The PDK used here is IHP SG13G2 with a modified .lib file: the timing, capacitance and power values were changed, while the .lef, .gds and wire RC files are unchanged. All results below are for the modified .lib, and differ from what the original PDK gives.

==> config.mk <==
export PLATFORM = ihp-sg13g2
export DESIGN_NAME = sat_add_signed
export DESIGN_NICKNAME = d
export VERILOG_FILES = /design/src/rtl/sat_add_signed.sv
export SDC_FILE = /design/constraint.sdc
export NUM_CORES = 1
export LEC_CHECK = 0
export ABC_AREA = 1
export BUFFER_PORTS_ARGS = -buffer_cell sg13g2_buf_2
export CAP_MARGIN = 20
export CORE_AREA = 22 22 85 88
export CTS_BUF_LIST = sg13g2_buf_16
export DETAILED_ROUTE_END_ITERATION = 16
export DIE_AREA = 0 0 107 110
export LIB_FILES = /design/modified/sg13g2_stdcell_typ_1p20V_25C.lib
export SLEW_MARGIN = 10
export SYNTH_ARGS = -nofsm -noshare
export SYNTH_HDL_FRONTEND = slang
export SYNTH_SLANG_ARGS = --single-unit
==> constraint.sdc <==
create_clock -name clk -period 1.3 [get_ports clk]
set_input_delay 0.26 -clock clk [delete_from_list [all_inputs] [get_ports clk]]
set_output_delay 0.26 -clock clk [all_outputs]
set_load 0.005 [all_outputs]
==> src/rtl/sat_add_signed.sv <==
// Registered two's-complement saturating adder with positive/negative clamp flags.
// Optional saturation event counter compiled in with `define SAT_ADD_SAT_COUNT_EN.
module sat_add_signed #(
    parameter int WIDTH = 8,
    parameter int CNT_W = 16
) (
    input  logic                    clk,
    input  logic                    rst,
    input  logic                    in_valid,
    input  logic signed [WIDTH-1:0] a_in,
    input  logic signed [WIDTH-1:0] b_in,
    output logic signed [WIDTH-1:0] sum_out,
    output logic                    out_valid,
    output logic                    sat_pos,
    output logic                    sat_neg
`ifdef SAT_ADD_SAT_COUNT_EN
    ,
    output logic [CNT_W-1:0]        sat_count,
    input  logic                    sat_count_clr
`endif
);

    localparam logic [WIDTH-1:0] MAX_VAL = {1'b0, {(WIDTH-1){1'b1}}};
    localparam logic [WIDTH-1:0] MIN_VAL = {1'b1, {(WIDTH-1){1'b0}}};

    if (WIDTH < 2 || WIDTH > 32 || CNT_W < 1) begin : g_param_chk
        $error("sat_add_signed: illegal WIDTH or CNT_W");
    end

    logic [WIDTH:0]   raw;
    logic             pos_ovf;
    logic             neg_ovf;
    logic [WIDTH-1:0] sum_d, sum_q;
    logic             pos_d, pos_q;
    logic             neg_d, neg_q;
    logic             vld_q;

    // The extra sign bit makes the top two bits disagree exactly when the sum overflows.
    assign raw     = {a_in[WIDTH-1], a_in} + {b_in[WIDTH-1], b_in};
    assign pos_ovf = ~raw[WIDTH] &  raw[WIDTH-1];
    assign neg_ovf =  raw[WIDTH] & ~raw[WIDTH-1];

    always_comb begin
        sum_d = sum_q;
        pos_d = pos_q;
        neg_d = neg_q;
        if (in_valid) begin
            pos_d = pos_ovf;
            neg_d = neg_ovf;
            if (pos_ovf)      sum_d = MAX_VAL;
            else if (neg_ovf) sum_d = MIN_VAL;
            else              sum_d = raw[WIDTH-1:0];
        end
    end

    always_ff @(posedge clk or posedge rst) begin
        if (rst) begin
            sum_q <= '0;
            pos_q <= 1'b0;
            neg_q <= 1'b0;
            vld_q <= 1'b0;
        end else begin
            sum_q <= sum_d;
            pos_q <= pos_d;
            neg_q <= neg_d;
            vld_q <= in_valid;
        end
    end

    assign sum_out   = sum_q;
    assign out_valid = vld_q;
    assign sat_pos   = pos_q;
    assign sat_neg   = neg_q;

`ifdef SAT_ADD_SAT_COUNT_EN
    logic [CNT_W-1:0] cnt_d, cnt_q;

    // Clear wins over a same-cycle increment; the count sticks at all-ones.
    always_comb begin
        cnt_d = cnt_q;
        if (sat_count_clr)
            cnt_d = '0;
        else if (in_valid && (pos_ovf || neg_ovf) && (cnt_q != {CNT_W{1'b1}}))
            cnt_d = cnt_q + CNT_W'(1);
    end

    always_ff @(posedge clk or posedge rst) begin
        if (rst) cnt_q <= '0;
        else     cnt_q <= cnt_d;
    end

    assign sat_count = cnt_q;
`endif

endmodule

==> ihp-sg13g2_excerpts/config.mk <==
# Some lines of ihp-sg13g2/config.mk
# The design's config.mk overrides what is set with ?=.
export DONT_USE_CELLS += \
sg13g2_lgcp_1 \
sg13g2_sighold \
sg13g2_slgcp_1 \
sg13g2_dfrbp_2
export IO_PLACER_V ?= Metal2
export IO_PLACER_H ?= Metal3
export MIN_ROUTING_LAYER    ?= Metal2
export MAX_ROUTING_LAYER    ?= Metal5
==> ihp-sg13g2_excerpts/tech.lef <==
# Some lines of ihp-sg13g2/lef/sg13g2_tech.lef
LAYER Metal1
  TYPE ROUTING ;
  DIRECTION HORIZONTAL ;
  PITCH 0.42 ;
  WIDTH 0.16 ;
END Metal1
LAYER Metal2
  TYPE ROUTING ;
  DIRECTION VERTICAL ;
  PITCH 0.48 ;
  WIDTH 0.20 ;
END Metal2
LAYER Metal3
  TYPE ROUTING ;
  DIRECTION HORIZONTAL ;
  PITCH 0.42 ;
  WIDTH 0.20 ;
END Metal3
LAYER Metal4
  TYPE ROUTING ;
  DIRECTION VERTICAL ;
  PITCH 0.48 ;
  WIDTH 0.20 ;
END Metal4
LAYER Metal5
  TYPE ROUTING ;
  DIRECTION HORIZONTAL ;
  PITCH 0.42 ;
  WIDTH 0.20 ;
END Metal5
# Some lines of ihp-sg13g2/lef/sg13g2_stdcell.lef
SITE CoreSite
  CLASS CORE ;
  SIZE 0.48 BY 3.78 ;
END CoreSite
==> ihp-sg13g2_excerpts/setRC.tcl <==
# Some lines of ihp-sg13g2/setRC.tcl
# kohm/um and pF/um, for estimates until the routed wires are extracted.
set_layer_rc -layer Metal2 -resistance 2.53519E-03 -capacitance 1.69121E-04
set_layer_rc -layer Metal3 -resistance 1.54329E-03 -capacitance 1.82832E-04
set_layer_rc -layer Metal4 -resistance 6.31424E-04 -capacitance 1.66454E-04
set_layer_rc -layer Metal5 -resistance 6.84051E-04 -capacitance 8.57431E-05
set_wire_rc -signal -resistance 2.07259E-03 -capacitance 1.73072E-04
set_wire_rc -clock -resistance 2.48603E-03 -capacitance 1.44812E-04
==> ihp-sg13g2_excerpts/modified/cells.lib <==
/* modified .lib: these are not the original PDK's values */
/* Excerpt of the modified library that the flow read. It holds, for a selection of cell families,
   the type with the most instances after synthesis of the first run. It also covers part of the
   worst setup path after synthesis of the first run. Some of that path's arcs have their delay
   table, with only the index points near the path's slews and loads. Further tables are examples,
   with their first few index points only. Other cells, attributes and tables are omitted. */
/* /design/modified/sg13g2_stdcell_typ_1p20V_25C.lib (modified) */
library (sg13g2_stdcell_typ_1p20V_25C) {
  delay_model : table_lookup;
  capacitive_load_unit (1,pf);
  leakage_power_unit : "1pW";
  time_unit : "1ns";
  voltage_unit : "1V";
  nom_voltage : 1.2;
  power_lut_template (POWER_7x7ds1) {
    variable_1 : input_transition_time;
    variable_2 : total_output_net_capacitance;
  }
  lu_table_template (TIMING_DELAY_7x7ds1) {
    variable_1 : input_net_transition;
    variable_2 : total_output_net_capacitance;
  }
  power_lut_template (passive_POWER_7x1ds1) {
    variable_1 : input_transition_time;
  }
  cell (sg13g2_a21oi_1) {
    area : 9.072;
    cell_leakage_power : 179.729;
    pin (Y) {
      direction : "output";
      function : "!((A1*A2)+B1)";
    }
    pin (A1) {
      direction : "input";
      capacitance : 0.00280295;
    }
    pin (A2) {
      direction : "input";
      capacitance : 0.00283603;
    }
    pin (B1) {
      direction : "input";
      capacitance : 0.00267681;
    }
  }
  cell (sg13g2_a21oi_2) {
    area : 14.5152;
    pin (Y) {
      direction : "output";
      function : "!((A1*A2)+B1)";
      timing () {
        related_pin : "A1";
        timing_sense : negative_unate;
        timing_type : combinational;
        cell_fall (TIMING_DELAY_7x7ds1) {
          index_1 ("0.0186, 0.0966");
          index_2 ("0.001, 0.0468");
          values ( \
            "0.0310413, 0.114921", \
            "0.0548026, 0.151068" \
          );
        }
      }
    }
    pin (A1) {
      direction : "input";
      capacitance : 0.00540613;
    }
    pin (A2) {
      direction : "input";
      capacitance : 0.00565466;
    }
    pin (B1) {
      direction : "input";
      capacitance : 0.0052453;
    }
  }
  cell (sg13g2_and2_1) {
    area : 9.072;
    cell_leakage_power : 156.875;
    pin (X) {
      direction : "output";
      function : "(A*B)";
      timing () {
        related_pin : "A";
        timing_sense : positive_unate;
        timing_type : combinational;
        cell_rise (TIMING_DELAY_7x7ds1) {
          index_1 ("0.0186, 0.0966, 0.174");
          index_2 ("0.001, 0.0234, 0.039");
          values ( \
            "0.0497231, 0.101311, 0.134089", \
            "0.0738654, 0.126184, 0.158904", \
            "0.0897082, 0.142646, 0.175536" \
          );
        }
      }
      internal_power () {
        related_pin : "B";
        rise_power (POWER_7x7ds1) {
          index_1 ("0.0186, 0.0966, 0.174");
          index_2 ("0.001, 0.0234");
          values ( \
            "0.00468831, 0.00492977", \
            "0.00454039, 0.00475655", \
            "0.00451345, 0.00469363" \
          );
        }
      }
    }
    pin (A) {
      direction : "input";
      capacitance : 0.00185607;
    }
    pin (B) {
      direction : "input";
      capacitance : 0.00185137;
    }
  }
  cell (sg13g2_buf_8) {
    area : 23.5872;
    cell_leakage_power : 706.544;
    pin (X) {
      direction : "output";
      function : "A";
      timing () {
        related_pin : "A";
        timing_sense : positive_unate;
        timing_type : combinational;
        cell_rise (TIMING_DELAY_7x7ds1) {
          index_1 ("0.0186, 0.0966, 0.174");
          index_2 ("0.001, 0.1872");
          values ( \
            "0.0530769, 0.122275", \
            "0.0889946, 0.15931", \
            "0.112362, 0.184543" \
          );
        }
      }
    }
    pin (A) {
      direction : "input";
      capacitance : 0.00616736;
    }
  }
  cell (sg13g2_dfrbpq_1) {
    area : 48.9888;
    cell_leakage_power : 408.413;
    pin (Q) {
      direction : "output";
      function : "IQ";
      timing () {
        related_pin : "CLK";
        timing_sense : non_unate;
        timing_type : rising_edge;
        cell_rise (TIMING_DELAY_7x7ds1) {
          index_1 ("0.0186, 0.0966, 0.174");
          index_2 ("0.001, 0.0234");
          values ( \
            "0.114108, 0.161736", \
            "0.141535, 0.189582", \
            "0.160273, 0.208232" \
          );
        }
      }
    }
    pin (CLK) {
      direction : "input";
      capacitance : 0.00218805;
      internal_power () {
        rise_power (passive_POWER_7x1ds1) {
          index_1 ("0.0186, 0.0966");
          values ( \
            "0.0114887, 0.0110869" \
          );
        }
      }
    }
    pin (D) {
      direction : "input";
      capacitance : 0.0011215;
    }
    pin (RESET_B) {
      direction : "input";
      capacitance : 0.00401846;
    }
    ff (IQ,IQN) {
      clear : "RESET_B'";
      clocked_on : "CLK";
      next_state : "D";
    }
  }
  cell (sg13g2_inv_1) {
    area : 5.4432;
    cell_leakage_power : 47.2524;
    pin (Y) {
      direction : "output";
      function : "!(A)";
      timing () {
        related_pin : "A";
        timing_sense : negative_unate;
        timing_type : combinational;
        cell_fall (TIMING_DELAY_7x7ds1) {
          index_1 ("0.0186, 0.0966, 0.174");
          index_2 ("0.001, 0.0234");
          values ( \
            "0.0149129, 0.0541111", \
            "0.0297632, 0.0883875", \
            "0.0378051, 0.113921" \
          );
        }
      }
    }
    pin (A) {
      direction : "input";
      capacitance : 0.00243733;
    }
  }
  cell (sg13g2_nand2_1) {
    area : 7.2576;
    cell_leakage_power : 92.62;
    pin (Y) {
      direction : "output";
      function : "!(A*B)";
    }
    pin (A) {
      direction : "input";
      capacitance : 0.00288593;
    }
    pin (B) {
      direction : "input";
      capacitance : 0.00297812;
    }
  }
  cell (sg13g2_nand2_2) {
    area : 10.8864;
    pin (Y) {
      direction : "output";
      function : "!(A*B)";
      timing () {
        related_pin : "B";
        timing_sense : negative_unate;
        timing_type : combinational;
        cell_fall (TIMING_DELAY_7x7ds1) {
          index_1 ("0.0186, 0.0966");
          index_2 ("0.001, 0.0468");
          values ( \
            "0.0332044, 0.131853", \
            "0.0567819, 0.168451" \
          );
        }
      }
    }
    pin (A) {
      direction : "input";
      capacitance : 0.00559162;
    }
    pin (B) {
      direction : "input";
      capacitance : 0.00571313;
    }
  }
  cell (sg13g2_nor2_1) {
    area : 7.2576;
    cell_leakage_power : 120.239;
    pin (Y) {
      direction : "output";
      function : "!(A+B)";
      timing () {
        related_pin : "A";
        timing_sense : negative_unate;
        timing_type : combinational;
        cell_rise (TIMING_DELAY_7x7ds1) {
          index_1 ("0.0186, 0.0966");
          index_2 ("0.001, 0.0234");
          values ( \
            "0.0465622, 0.191938", \
            "0.0728278, 0.226484" \
          );
        }
      }
    }
    pin (A) {
      direction : "input";
      capacitance : 0.00258458;
    }
    pin (B) {
      direction : "input";
      capacitance : 0.0024812;
    }
  }
  cell (sg13g2_o21ai_1) {
    area : 9.072;
    cell_leakage_power : 139.304;
    pin (Y) {
      direction : "output";
      function : "!((A1+A2)*B1)";
      timing () {
        related_pin : "A1";
        timing_sense : negative_unate;
        timing_type : combinational;
        cell_rise (TIMING_DELAY_7x7ds1) {
          index_1 ("0.0186, 0.0966");
          index_2 ("0.001, 0.0234");
          values ( \
            "0.046789, 0.156539", \
            "0.0667438, 0.179222" \
          );
        }
      }
      timing () {
        related_pin : "A2";
        timing_sense : negative_unate;
        timing_type : combinational;
        cell_rise (TIMING_DELAY_7x7ds1) {
          index_1 ("0.0186, 0.0966");
          index_2 ("0.001, 0.0234");
          values ( \
            "0.0409387, 0.151455", \
            "0.0615282, 0.176394" \
          );
        }
      }
      internal_power () {
        related_pin : "B1";
        rise_power (POWER_7x7ds1) {
          index_1 ("0.0186, 0.0966");
          index_2 ("0.001, 0.0234");
          values ( \
            "0.00176066, 0.00229458", \
            "0.00160122, 0.0020492" \
          );
        }
      }
    }
    pin (A1) {
      direction : "input";
      capacitance : 0.00246123;
    }
    pin (A2) {
      direction : "input";
      capacitance : 0.00243864;
    }
    pin (B1) {
      direction : "input";
      capacitance : 0.00234303;
    }
  }
  cell (sg13g2_xnor2_1) {
    area : 14.5152;
    cell_leakage_power : 198.662;
    pin (Y) {
      direction : "output";
      function : "!(A^B)";
      timing () {
        related_pin : "A";
        timing_sense : non_unate;
        timing_type : combinational;
        cell_rise (TIMING_DELAY_7x7ds1) {
          index_1 ("0.0186, 0.0966, 0.174");
          index_2 ("0.001, 0.0234");
          values ( \
            "0.055484, 0.190143", \
            "0.0835766, 0.222955", \
            "0.101028, 0.251294" \
          );
        }
      }
    }
    pin (A) {
      direction : "input";
      capacitance : 0.00505961;
    }
    pin (B) {
      direction : "input";
      capacitance : 0.00457948;
    }
  }
}
(results with the modified .lib)
---- The excerpt's cells in the synthesized netlist of the first run ----
instances and area
  cell             number  total area (sq um)
  o21ai_1          15      136.1
  and2_1           12      108.9
  dfrbpq_1         11      538.9
  inv_1            11      59.9
  a21oi_1          7       63.5
  nor2_1           7       50.8
  xnor2_1          5       72.6
  nand2_1          4       29.0
  a21oi_2          2       29.0
  buf_8            1       23.6
  nand2_2          1       10.9
  other types (5)  10      121.6
  all cells        86      1,244.7

---- Worst setup path after synthesis of the first run, arc by arc ----
No wires, ideal clock.
launch
  kind .................................... input-to-reg
  arrival at the input port ............... 0.2600 ns
arcs
  cell     timing arc  edge in and out  input transition (ns)  fanout  output load (pF)  arc delay (ns)
  nand2_2  B->Y        rise->fall       0.0000                 2       0.0074            0.0410
  o21ai_1  A1->Y       fall->rise       0.0315                 2       0.0071            0.0800
  inv_1    A->Y        rise->fall       0.0745                 1       0.0023            0.0286
  o21ai_1  A2->Y       fall->rise       0.0185                 2       0.0100            0.0851
  a21oi_2  A1->Y       rise->fall       0.0931                 2       0.0068            0.0660
  o21ai_1  A2->Y       fall->rise       0.0448                 2       0.0100            0.0926
  a21oi_2  A1->Y       rise->fall       0.0949                 2       0.0068            0.0665
  o21ai_1  A2->Y       fall->rise       0.0450                 1       0.0063            0.0743
  buf_8    A->X        rise->rise       0.0707                 10      0.0268            0.0867
  o21ai_1  A2->Y       rise->fall       0.0277                 1       0.0026            0.0341
  buf_4    A->X        fall->fall       0.0255                 8       0.0180            0.0737
  o21ai_1  A2->Y       fall->rise       0.0275                 1       0.0011            0.0438
end of the path
  data arrival time ....................... 1.0324 ns
  required time ........................... 1.2119 ns
  path slack .............................. 0.1795 ns

(results with the modified .lib)
==> impl_metrics.env, run 1 <==
export IMPL_status="finished clean"
export IMPL_tightest_slew_ps=243
export IMPL_cts_setup_buffers=0
export IMPL_clk_latency_ps=110
export IMPL_via_count=592
export IMPL_area_growth_pct=32.4
export IMPL_grt_pass1_wl_um=3970
export IMPL_antenna_found_initial=0
export IMPL_ctsHoldBuffers=0
export IMPL_firstDrtPassIters=2
export IMPL_syn_area_sq_um=1240
export IMPL_nets=142
export IMPL_maxSlewViolCount=0
export IMPL_drtAntennaViolNets=0
export IMPL_path_clk_slew_ps=20
export IMPL_cts_resized=0
export IMPL_overflow=0
export IMPL_grt_start_max_net_pins=9
export IMPL_wl_metal3_um=1120
export IMPL_slew_headroom=0.903
export IMPL_p_per_area_nw_per_um2=679
export IMPL_seq_area_frac_synth=0.433
export IMPL_max_vdd_ir_drop_mv=3.03
export IMPL_cpMaxStageDelayCell="buf_1"
export IMPL_routedWlPerCell_um=20.0
export IMPL_drv_fanout=0
export IMPL_hold_violations=0
export IMPL_wl_metal2_um=1300
export IMPL_crit_required_ps=1320
export IMPL_start_util=0.308
export IMPL_io_buffers=29
export IMPL_avgSynthCellArea_sq_um=14.5
export IMPL_rr_startpoint="sum_out[0]$_DFFE_PP0P_"
export IMPL_core_area_sq_um=4040
export IMPL_place_gp_congestion=0.491
export IMPL_synth_comb_area_leader="simple AND/OR/NAND/NOR gates"
export IMPL_synth_area_leaders="dfrbpq_1, o21ai_1, and2_1"
export IMPL_multi_input_area_sq_um=608
export IMPL_critPathMostFrequentCell="o21ai_1"
export IMPL_cellLeakagePower_uw=0.233
export IMPL_seqCellArea_sq_um=539
export IMPL_placementRows=17
export IMPL_cts_htree_levels=1
export IMPL_synth_compound_area_frac=0.184
export IMPL_rsz0062_at_grt="false"
export IMPL_muxShareOfSynthArea=0
export IMPL_critical_path_class="in -> reg"
export IMPL_skew_ps=0
export IMPL_setup_tns_ps=0
export IMPL_hold_class="reg -> reg"
export IMPL_synth_xor_area_share=0.105
export IMPL_drt_wl_total_um=2440
export IMPL_die_w_um=107
export IMPL_synth_simple_area_share=0.200
export IMPL_finalCoreUtilization=0.408
export IMPL_synth_top_area_frac=0.433
export IMPL_drc=0
export IMPL_synth_seq_cells=11
export IMPL_clk_path_buf_depth=2
export IMPL_cts_tree="built"
export IMPL_fill_cells=269
export IMPL_yosys_area_top_type="dfrbpq_1"
export IMPL_setup_viol=0
export IMPL_cap_violations=0
export IMPL_die_area_sq_um=11800
export IMPL_cts_buffers=3
export IMPL_diodes=0
export IMPL_clock_fmax_ghz=0.871
export IMPL_max_stage_delay_ps=140
export IMPL_startpoint="b_in[0]"
export IMPL_root_buffer="buf_16"
export IMPL_r2r_end="sum_out[0]$_DFFE_PP0P_"
export IMPL_grt_pass1_vias=644
export IMPL_drive_gt1_frac=0.303
export IMPL_critical_path_arrival_ps=1170
export IMPL_worst_setup_path_end_kind="register"
export IMPL_reg2reg_slack_ps=940
export IMPL_start_kind="input pin"
export IMPL_fin_crit_sh=0.883
export IMPL_cts_sinks=11
export IMPL_grt_total_usage=0.0314
export IMPL_avgViaCountPerCell=4.85
export IMPL_path_max_fanout=6
export IMPL_holdWs_ps=211
export IMPL_hpwl_um=2100
export IMPL_synth_cell_types=16
export IMPL_cp_endpoint="sum_out[1]$_DFFE_PP0P_"
export IMPL_syn_nets=105
export IMPL_r2r_cells=3
export IMPL_crit_path_cell_trace="buf_2 > nand2_2 > o21ai_1 > inv_1 > o21ai_1 > a21oi_2 > o21ai_1 > a21oi_2 > o21ai_1 > buf_1 > a21oi_1 > o21ai_1"
export IMPL_taps=0
export IMPL_synth_cells=86
export IMPL_drt_iter0_markers=6
export IMPL_dr_wl_metal4_um=21
export IMPL_ys_warn_count=1
export IMPL_fp_dieH_um=110
export IMPL_fin_crit_ps=1150
export IMPL_boundaryPins=30
-- per-layer routing --
| layer | vias to the layer above | track usage | share of wire |
|---|---|---|---|
| Metal1 | 354 | - | - |
| Metal2 | 236 | 0.0813 | 0.53 |
| Metal3 | 2 | 0.0475 | 0.46 |
| Metal4 | 0 | 0.000817 | 0.0086 |
| Metal5 | - | 0 | 0 |
-- stage by stage --
stage	std cells	instance area, sq um	worst slack (ps)	power, uW
6_report	122	1650	153	1120
4_1_cts	122	1650	147	1130
5_1_grt	122	1650	24.8	1170
3_3_place_gp	118	1510	67.1	701
2_1_floorplan	86	1240	180	631
3_5_place_dp	118	1510	36.0	704
-- worst min path at each step --
stage	from	end	slack, ps	depth (start not counted)
final	sat_pos$_DFFE_PP0P_	sat_pos$_DFFE_PP0P_	210	2
after global routing	sat_pos$_DFFE_PP0P_	sat_pos$_DFFE_PP0P_	220	2
after CTS	sum_out[7]$_DFFE_PP0P_	sum_out[7]$_DFFE_PP0P_	210	2
after detailed placement	sum_out[7]$_DFFE_PP0P_	sum_out[7]$_DFFE_PP0P_	210	2
after global placement	sat_pos$_DFFE_PP0P_	sat_pos$_DFFE_PP0P_	190	2
after floorplan	sat_pos$_DFFE_PP0P_	sat_pos$_DFFE_PP0P_	190	2
-- cells by family (layout without fill, tap and decap cells) --
kind of cell / count (synthesis) / count (layout)
AND/OR/NAND/NOR: 29 / 29
buffers and inverters: 13 / 49
flip-flops: 11 / 11
AO/OA/AOI/OAI: 24 / 24
XOR/XNOR: 9 / 9
-- critical path: cells and delay by family --
family | cells | cell delay (ps)
buffers and inverters | 3 | 230
AO/OA/AOI/OAI | 8 | 610
AND/OR/NAND/NOR | 1 | 60
-- final cells by class --
| class | instances | share of cell area |
|---|---|---|
| Clock inverter | 1 | 0.00330 |
| Timing Repair Buffer | 34 | 0.182 |
| Multi-Input combinational cell | 62 | 0.369 |
| Inverter | 11 | 0.0363 |
| Sequential cell | 11 | 0.327 |
| Clock buffer | 3 | 0.0826 |
-- where the power goes --
part / total [uW] / switching (uW) / internal, uW
clock network: 421 / 83.0 / 337
logic: 148 / 72.7 / 75.6
registers: 549 / 11.6 / 537
-- placed cells by master (no fill, tap or decap) --
cell type / synthesis / layout
dfrbpq_1: 11 / 11
a21oi_2: 2 / 2
a21oi_1: 7 / 7
buf_1: 0 / 5
xnor2_1: 5 / 5
and2_1: 12 / 12
nand2_2: 1 / 1
nand2_1: 4 / 4
nor2_2: 2 / 2
nand2b_1: 2 / 2
buf_16: 0 / 3
nor3_1: 1 / 1
buf_2: 0 / 29
inv_1: 11 / 12
o21ai_1: 15 / 15
nor2_1: 7 / 7
xor2_1: 4 / 4
-- cells in the mapped netlist, drive strengths merged --
cell and n:
xnor2 5, inv 11, xor2 4, dfrbpq 11, and2 12, a21oi 9, nor3 1, nand2 5
nor2 9, buf 2, nand2b 2, o21ai 15
-- sequential cells by signal (all words and copies together), names as in the netlist --
name       cells
sum_out        8
sat_pos        1
sat_neg        1
out_valid      1
Note: power is estimated with default switching activity, not from simulation.
==> inputs of run 2 (changes only) <==
Settings changed: CTS_CLUSTER_DIAMETER set to 60, REMOVE_ABC_BUFFERS set to 1, SETUP_SLACK_MARGIN set to 0.2.
(results with the modified .lib)
==> run 2 against run 1 <==
  * Design area grew 5.0%
  * Non-clock buffer count rose by 4
  * Highest routed layer is now Metal3
  * Largest cell class unchanged
  * Wire length increased by 0.20%
  * Global-route usage decreased by 0.081 points
  * Largest power group unchanged
  * Flip-flop and latch count unchanged
  * Core utilization rose by 2.0 points
  * Clock skew stayed put
  * Clock power is essentially flat
  * Hold slack got worse by 14 ps
  * Combinational power is 8% higher
==> impl_metrics.env, run 2 (same netlist as run 1, synthesis figures left out) <==
export IMPL_skew_ps=0
export IMPL_overflow=0
export IMPL_path_clk_slew_ps=20
export IMPL_clk_latency_ps=110
export IMPL_cpMaxStageDelayCell="o21ai_1"
export IMPL_status="finished clean"
export IMPL_max_stage_delay_ps=140
export IMPL_clk_path_buf_depth=2
export IMPL_cap_violations=0
export IMPL_cts_buffers=3
export IMPL_start_kind="input pin"
export IMPL_core_area_sq_um=4040
export IMPL_finalCoreUtilization=0.428
export IMPL_grt_pass1_vias=644
export IMPL_worst_setup_path_end_kind="register"
export IMPL_rsz0062_at_grt="true"
export IMPL_drt_wl_total_um=2450
export IMPL_io_buffers=29
export IMPL_critPathMostFrequentCell="o21ai_1"
export IMPL_reg2reg_slack_ps=950
export IMPL_worstHoldStart="sat_pos$_DFFE_PP0P_"
export IMPL_die_w_um=107
export IMPL_holdPathStages=2
export IMPL_final_cell_mix="buf_2, o21ai_1, inv_1, and2_1, dfrbpq_1"
export IMPL_via_count=602
export IMPL_drv_fanout=0
export IMPL_root_buffer="buf_16"
export IMPL_drtAntennaViolNets=0
export IMPL_fp_dieH_um=110
export IMPL_dr_wl_metal4_um=0
export IMPL_fin_crit_ps=1040
export IMPL_grt_total_usage=0.0306
export IMPL_wl_metal2_um=1340
export IMPL_path_max_fanout=8
export IMPL_boundaryPins=30
export IMPL_cts_sinks=11
export IMPL_r2r_end="sum_out[1]$_DFFE_PP0P_"
export IMPL_wl_metal3_um=1110
export IMPL_fill_cells=263
export IMPL_critical_path_class="in -> reg"
export IMPL_grt_start_max_net_pins=9
export IMPL_crit_path_cell_trace="buf_16 > nand2_2 > o21ai_1 > inv_1 > o21ai_1 > a21oi_2 > o21ai_1 > a21oi_2 > o21ai_1 > o21ai_1 > o21ai_1"
export IMPL_layout_commonest_cell="buf_2"
export IMPL_diodes=0
export IMPL_slew_headroom=0.905
export IMPL_cellLeakagePower_uw=0.227
export IMPL_antenna_found_initial=0
export IMPL_area_growth_pct=38.9
export IMPL_largest_reg_flops=8
export IMPL_cts_tree="built"
export IMPL_r2r_cells=3
export IMPL_drt_iter0_markers=16
export IMPL_max_vdd_ir_drop_mv=2.64
export IMPL_nets=146
export IMPL_setup_viol=0
export IMPL_place_gp_congestion=0.486
export IMPL_rr_startpoint="sum_out[1]$_DFFE_PP0P_"
export IMPL_fin_crit_sh=0.803
export IMPL_hold_path_end="sat_pos$_DFFE_PP0P_"
export IMPL_start_util=0.308
export IMPL_critical_path_arrival_ps=1060
export IMPL_crit_required_ps=1320
export IMPL_routedWlPerCell_um=19.4
export IMPL_setup_tns_ps=0
export IMPL_placementRows=17
export IMPL_avgViaCountPerCell=4.78
export IMPL_taps=0
export IMPL_p_per_area_nw_per_um2=653
export IMPL_hold_class="reg -> reg"
export IMPL_maxSlewViolCount=0
export IMPL_clock_fmax_ghz=0.958
export IMPL_ctsHoldBuffers=0
export IMPL_hold_violations=0
export IMPL_grt_pass1_wl_um=3790
export IMPL_hpwl_um=2080
export IMPL_drc=0
export IMPL_firstDrtPassIters=2
export IMPL_p_total_uw=1130
export IMPL_die_area_sq_um=11800
export IMPL_tightest_slew_ps=239
export IMPL_cts_htree_levels=1
export IMPL_drive_gt1_frac=0.302
-- run 2: cell types whose count changed in the layout (fill, tap and decap cells not counted), sizes merged --
| cell | delta |
|---|---|
| buf | +4 |
-- run 2: metrics by stage --
step,worst slack (ps),std cells,hold slack [ps],instance area [sq um]
after global placement,87.7,118,193,1510
after detailed placement,46.7,118,193,1510
after floorplan,130,84,191,1210
final,256,126,197,1730
after CTS,202,125,198,1670
after global routing,164,126,224,1730
-- run 2: how the worst max path moves through the flow --
stage / start / end / slack (ps) / depth (start not counted)
6_report: a_in[0] / sum_out[3]$_DFFE_PP0P_ / 260 / 11
5_1_grt: a_in[0] / sum_out[3]$_DFFE_PP0P_ / 160 / 11
4_1_cts: b_in[0] / sum_out[3]$_DFFE_PP0P_ / 200 / 11
3_5_place_dp: b_in[0] / sum_out[3]$_DFFE_PP0P_ / 50 / 11
3_3_place_gp: b_in[0] / sum_out[7]$_DFFE_PP0P_ / 90 / 12
2_1_floorplan: b_in[0] / sum_out[0]$_DFFE_PP0P_ / 130 / 10
-- run 2: per-layer routing --
metal,vias to the layer above,track usage,part of all wire
Metal5,-,0,0
Metal4,0,0,0
Metal3,0,0.0459,0.45
Metal2,241,0.0805,0.55
Metal1,361,-,-
-- run 2: power breakdown --
group,switching (uW),internal (uW)
Sequential,11.9,537
Combinational,72.9,86.7
Clock,82.9,337
Total,168,962
-- run 2: critical path: cells and delay by family --
kind,cells,cell delay (ps)
AND/OR/NAND/NOR,1,50
AO/OA/AOI/OAI,8,660
buffers and inverters,2,80
-- run 2: what timing repair did --
item / 4_1_cts / 5_1_grt
pin swaps: 6 / 7
gates resized for setup: 0 / 4
setup endpoints to repair: 9 / 10
setup buffers: 3 / 1
-- run 2: layout make-up --
class                   instances  area [sq um]  area share
repair buffers                 38           381       0.220
clock inverters                 1          5.44     0.00315
inverters                      11          59.9      0.0346
clock buffers                   3           136      0.0787
flip-flops and latches         11           539       0.312
multi-input cells              62           608       0.352
==> inputs of run 3 (changes only) <==
Settings changed: ABC_AREA 1 to 0.
Clock period 1.3 ns to 1.05 ns, I/O delays scaled along.
(results with the modified .lib)
==> run 3 against run 2 <==
  * First-iteration DRC count grew to 2.8 times the previous value
  * Area after synthesis grew 20%
  * Global-route usage grew 1.0 points
==> impl_metrics.env, run 3 <==
export IMPL_stdcell_count=162
export IMPL_clk_latency_ps=110
export IMPL_drive_gt1_frac=0.247
export IMPL_yosysMostFrequentCell="nand2_1"
export IMPL_hold_violations=0
export IMPL_multi_input_area_sq_um=887
export IMPL_rr_startpoint="sum_out[6]$_DFFE_PP0P_"
export IMPL_seqCellArea_sq_um=539
export IMPL_die_w_um=107
export IMPL_routedWlPerCell_um=20.7
export IMPL_cpMaxStageDelayCell="a221oi_1"
export IMPL_cp_depth=9
export IMPL_antenna_found_initial=0
export IMPL_cts_htree_levels=1
export IMPL_finalCoreUtilization=0.539
export IMPL_tightest_slew_ps=183
export IMPL_status="finished clean"
export IMPL_drtAntennaViolNets=0
export IMPL_cts_sinks=11
export IMPL_drc=0
export IMPL_maxSlewViolCount=0
export IMPL_fin_ws_ps=38.7
export IMPL_setup_viol=0
export IMPL_boundaryPins=30
export IMPL_path_clk_slew_ps=20
export IMPL_grt_total_usage=0.0408
export IMPL_crit_required_ps=1070
export IMPL_critical_path_arrival_ps=1030
export IMPL_taps=0
export IMPL_ys_warn_count=1
export IMPL_critical_path_class="in -> reg"
export IMPL_grt_pass1_vias=889
export IMPL_avgSynthCellArea_sq_um=13.9
export IMPL_cellLeakagePower_uw=0.184
export IMPL_synth_seq_cells=11
export IMPL_final_cell_mix="buf_2, buf_1, nand2_1"
export IMPL_via_count=859
export IMPL_hpwl_um=2710
export IMPL_fin_crit_ps=1010
export IMPL_clock_fmax_ghz=0.989
export IMPL_max_stage_delay_ps=150
export IMPL_reg2reg_slack_ps=710
export IMPL_max_vdd_ir_drop_mv=2.05
export IMPL_setup_tns_ps=0
export IMPL_place_gp_congestion=0.504
export IMPL_synth_cell_types=21
export IMPL_synth_top_area_frac=0.360
export IMPL_rsz0062_at_grt="true"
export IMPL_path_max_fanout=8
export IMPL_die_area_sq_um=11800
export IMPL_synth_main_ff_cell="dfrbpq_1"
export IMPL_clk_path_buf_depth=2
export IMPL_timing_critical_path_buf_inv=2
export IMPL_grt_pass1_wl_um=5300
export IMPL_core_area_sq_um=4040
export IMPL_avgViaCountPerCell=5.30
export IMPL_start_util=0.370
export IMPL_drt_iter0_markers=45
export IMPL_synth_cells=108
export IMPL_firstDrtPassIters=4
export IMPL_diodes=0
export IMPL_critPathMostFrequentCell="a21o_1"
export IMPL_hold_class="reg -> reg"
export IMPL_cts_buffers=3
export IMPL_overflow=0
export IMPL_syn_area_sq_um=1500
export IMPL_ctsHoldBuffers=0
export IMPL_r2r_end="sum_out[6]$_DFFE_PP0P_"
export IMPL_start_kind="input pin"
export IMPL_crit_path_cell_trace="buf_16 > a21o_1 > a221oi_1 > a21oi_2 > o21ai_1 > a21o_1 > or4_1 > buf_8 > nand3_1"
export IMPL_area_growth_pct=45.6
export IMPL_layout_commonest_cell="buf_2"
export IMPL_seq_area_frac_synth=0.360
export IMPL_cap_violations=0
export IMPL_root_buffer="buf_16"
export IMPL_p_per_area_nw_per_um2=673
export IMPL_yosys_area_top_type="dfrbpq_1"
export IMPL_drv_fanout=0
export IMPL_cts_tree="built"
export IMPL_fill_cells=252
export IMPL_crit_family="compound AO/OA/AOI/OAI gates"
export IMPL_skew_ps=0
export IMPL_r2r_cells=2
export IMPL_fp_dieH_um=110
export IMPL_slew_headroom=0.927
export IMPL_worst_setup_path_end_kind="register"
export IMPL_largest_reg_flops=8
export IMPL_p_total_uw=1470
export IMPL_io_buffers=29
export IMPL_startpoint="a_in[0]"
export IMPL_synthTopCellsByCount="nand2_1, dfrbpq_1, nor2_1, o21ai_1, nand3_1"
export IMPL_place_ws_ps=-154
export IMPL_nets=182
export IMPL_cp_endpoint="sum_out[0]$_DFFE_PP0P_"
export IMPL_placementRows=17
export IMPL_drt_wl_total_um=3360
export IMPL_synth_area_leaders="dfrbpq_1, nand2_1, o21ai_1"
export IMPL_fin_crit_sh=0.963
export IMPL_dp_cells=155
export IMPL_grt_start_max_net_pins=9
## run 3: final cells by class
type | instances | area share
multi-input combinational | 86 | 0.407
timing repair buffer | 56 | 0.268
sequential | 11 | 0.247
clock buffer | 3 | 0.0624
inverter | 5 | 0.0125
clock inverter | 1 | 0.00250
## run 3: worst register-to-register path: cells and delay by family (launching register included)
kind	cells	stage delay (ps)
AO/OA/AOI/OAI	1	50
AND/OR/NAND/NOR	1	80
flip-flops	1	130
## run 3: metal layers
layer,share of wire,wire length (um),vias up,GRT usage
Metal5,0,0,-,0
Metal4,0.010,35,0,0.00163
Metal3,0.41,1370,9,0.0567
Metal2,0.58,1950,365,0.111
Metal1,-,-,485,-
## run 3: worst min path at each step
stage,startpoint,to,slack [ps],cells after the start
2_1_floorplan,sat_pos$_DFFE_PP0P_,sat_pos$_DFFE_PP0P_,190,2
3_3_place_gp,sat_pos$_DFFE_PP0P_,sat_pos$_DFFE_PP0P_,190,2
3_5_place_dp,sat_pos$_DFFE_PP0P_,sat_pos$_DFFE_PP0P_,200,2
4_1_cts,sat_pos$_DFFE_PP0P_,sat_pos$_DFFE_PP0P_,200,2
5_1_grt,sat_neg$_DFFE_PP0P_,sat_neg$_DFFE_PP0P_,220,2
6_report,sat_pos$_DFFE_PP0P_,sat_pos$_DFFE_PP0P_,200,2
## run 3: through the flow
stage               area [sq um]  hold slack [ps]
floorplan                   1440              191
global placement            1880              193
detailed placement          1880              196
CTS                         2140              201
global route                2180              216
finish                      2180              199
## run 3: report_power, final
part / switching (uW) / internal, uW / total (uW)
registers: 18.1 / 666 / 684
logic: 122 / 141 / 262
clock network: 102 / 418 / 520
## run 3: logic make-up after synthesis
kind of cell    count (synthesis)  share of synthesized area
simple gates                   52                      0.301
compound gates                 21                      0.150
flops                          11                      0.360
buf+inv                        11                     0.0558
xor+xnor                       10                     0.0970
mux                             3                     0.0364
## run 3: what timing repair did
item	CTS	global route
setup buffers	3	0
pin swaps	2	6
resized for setup	10	3
endpoints found under the setup margin	10	10
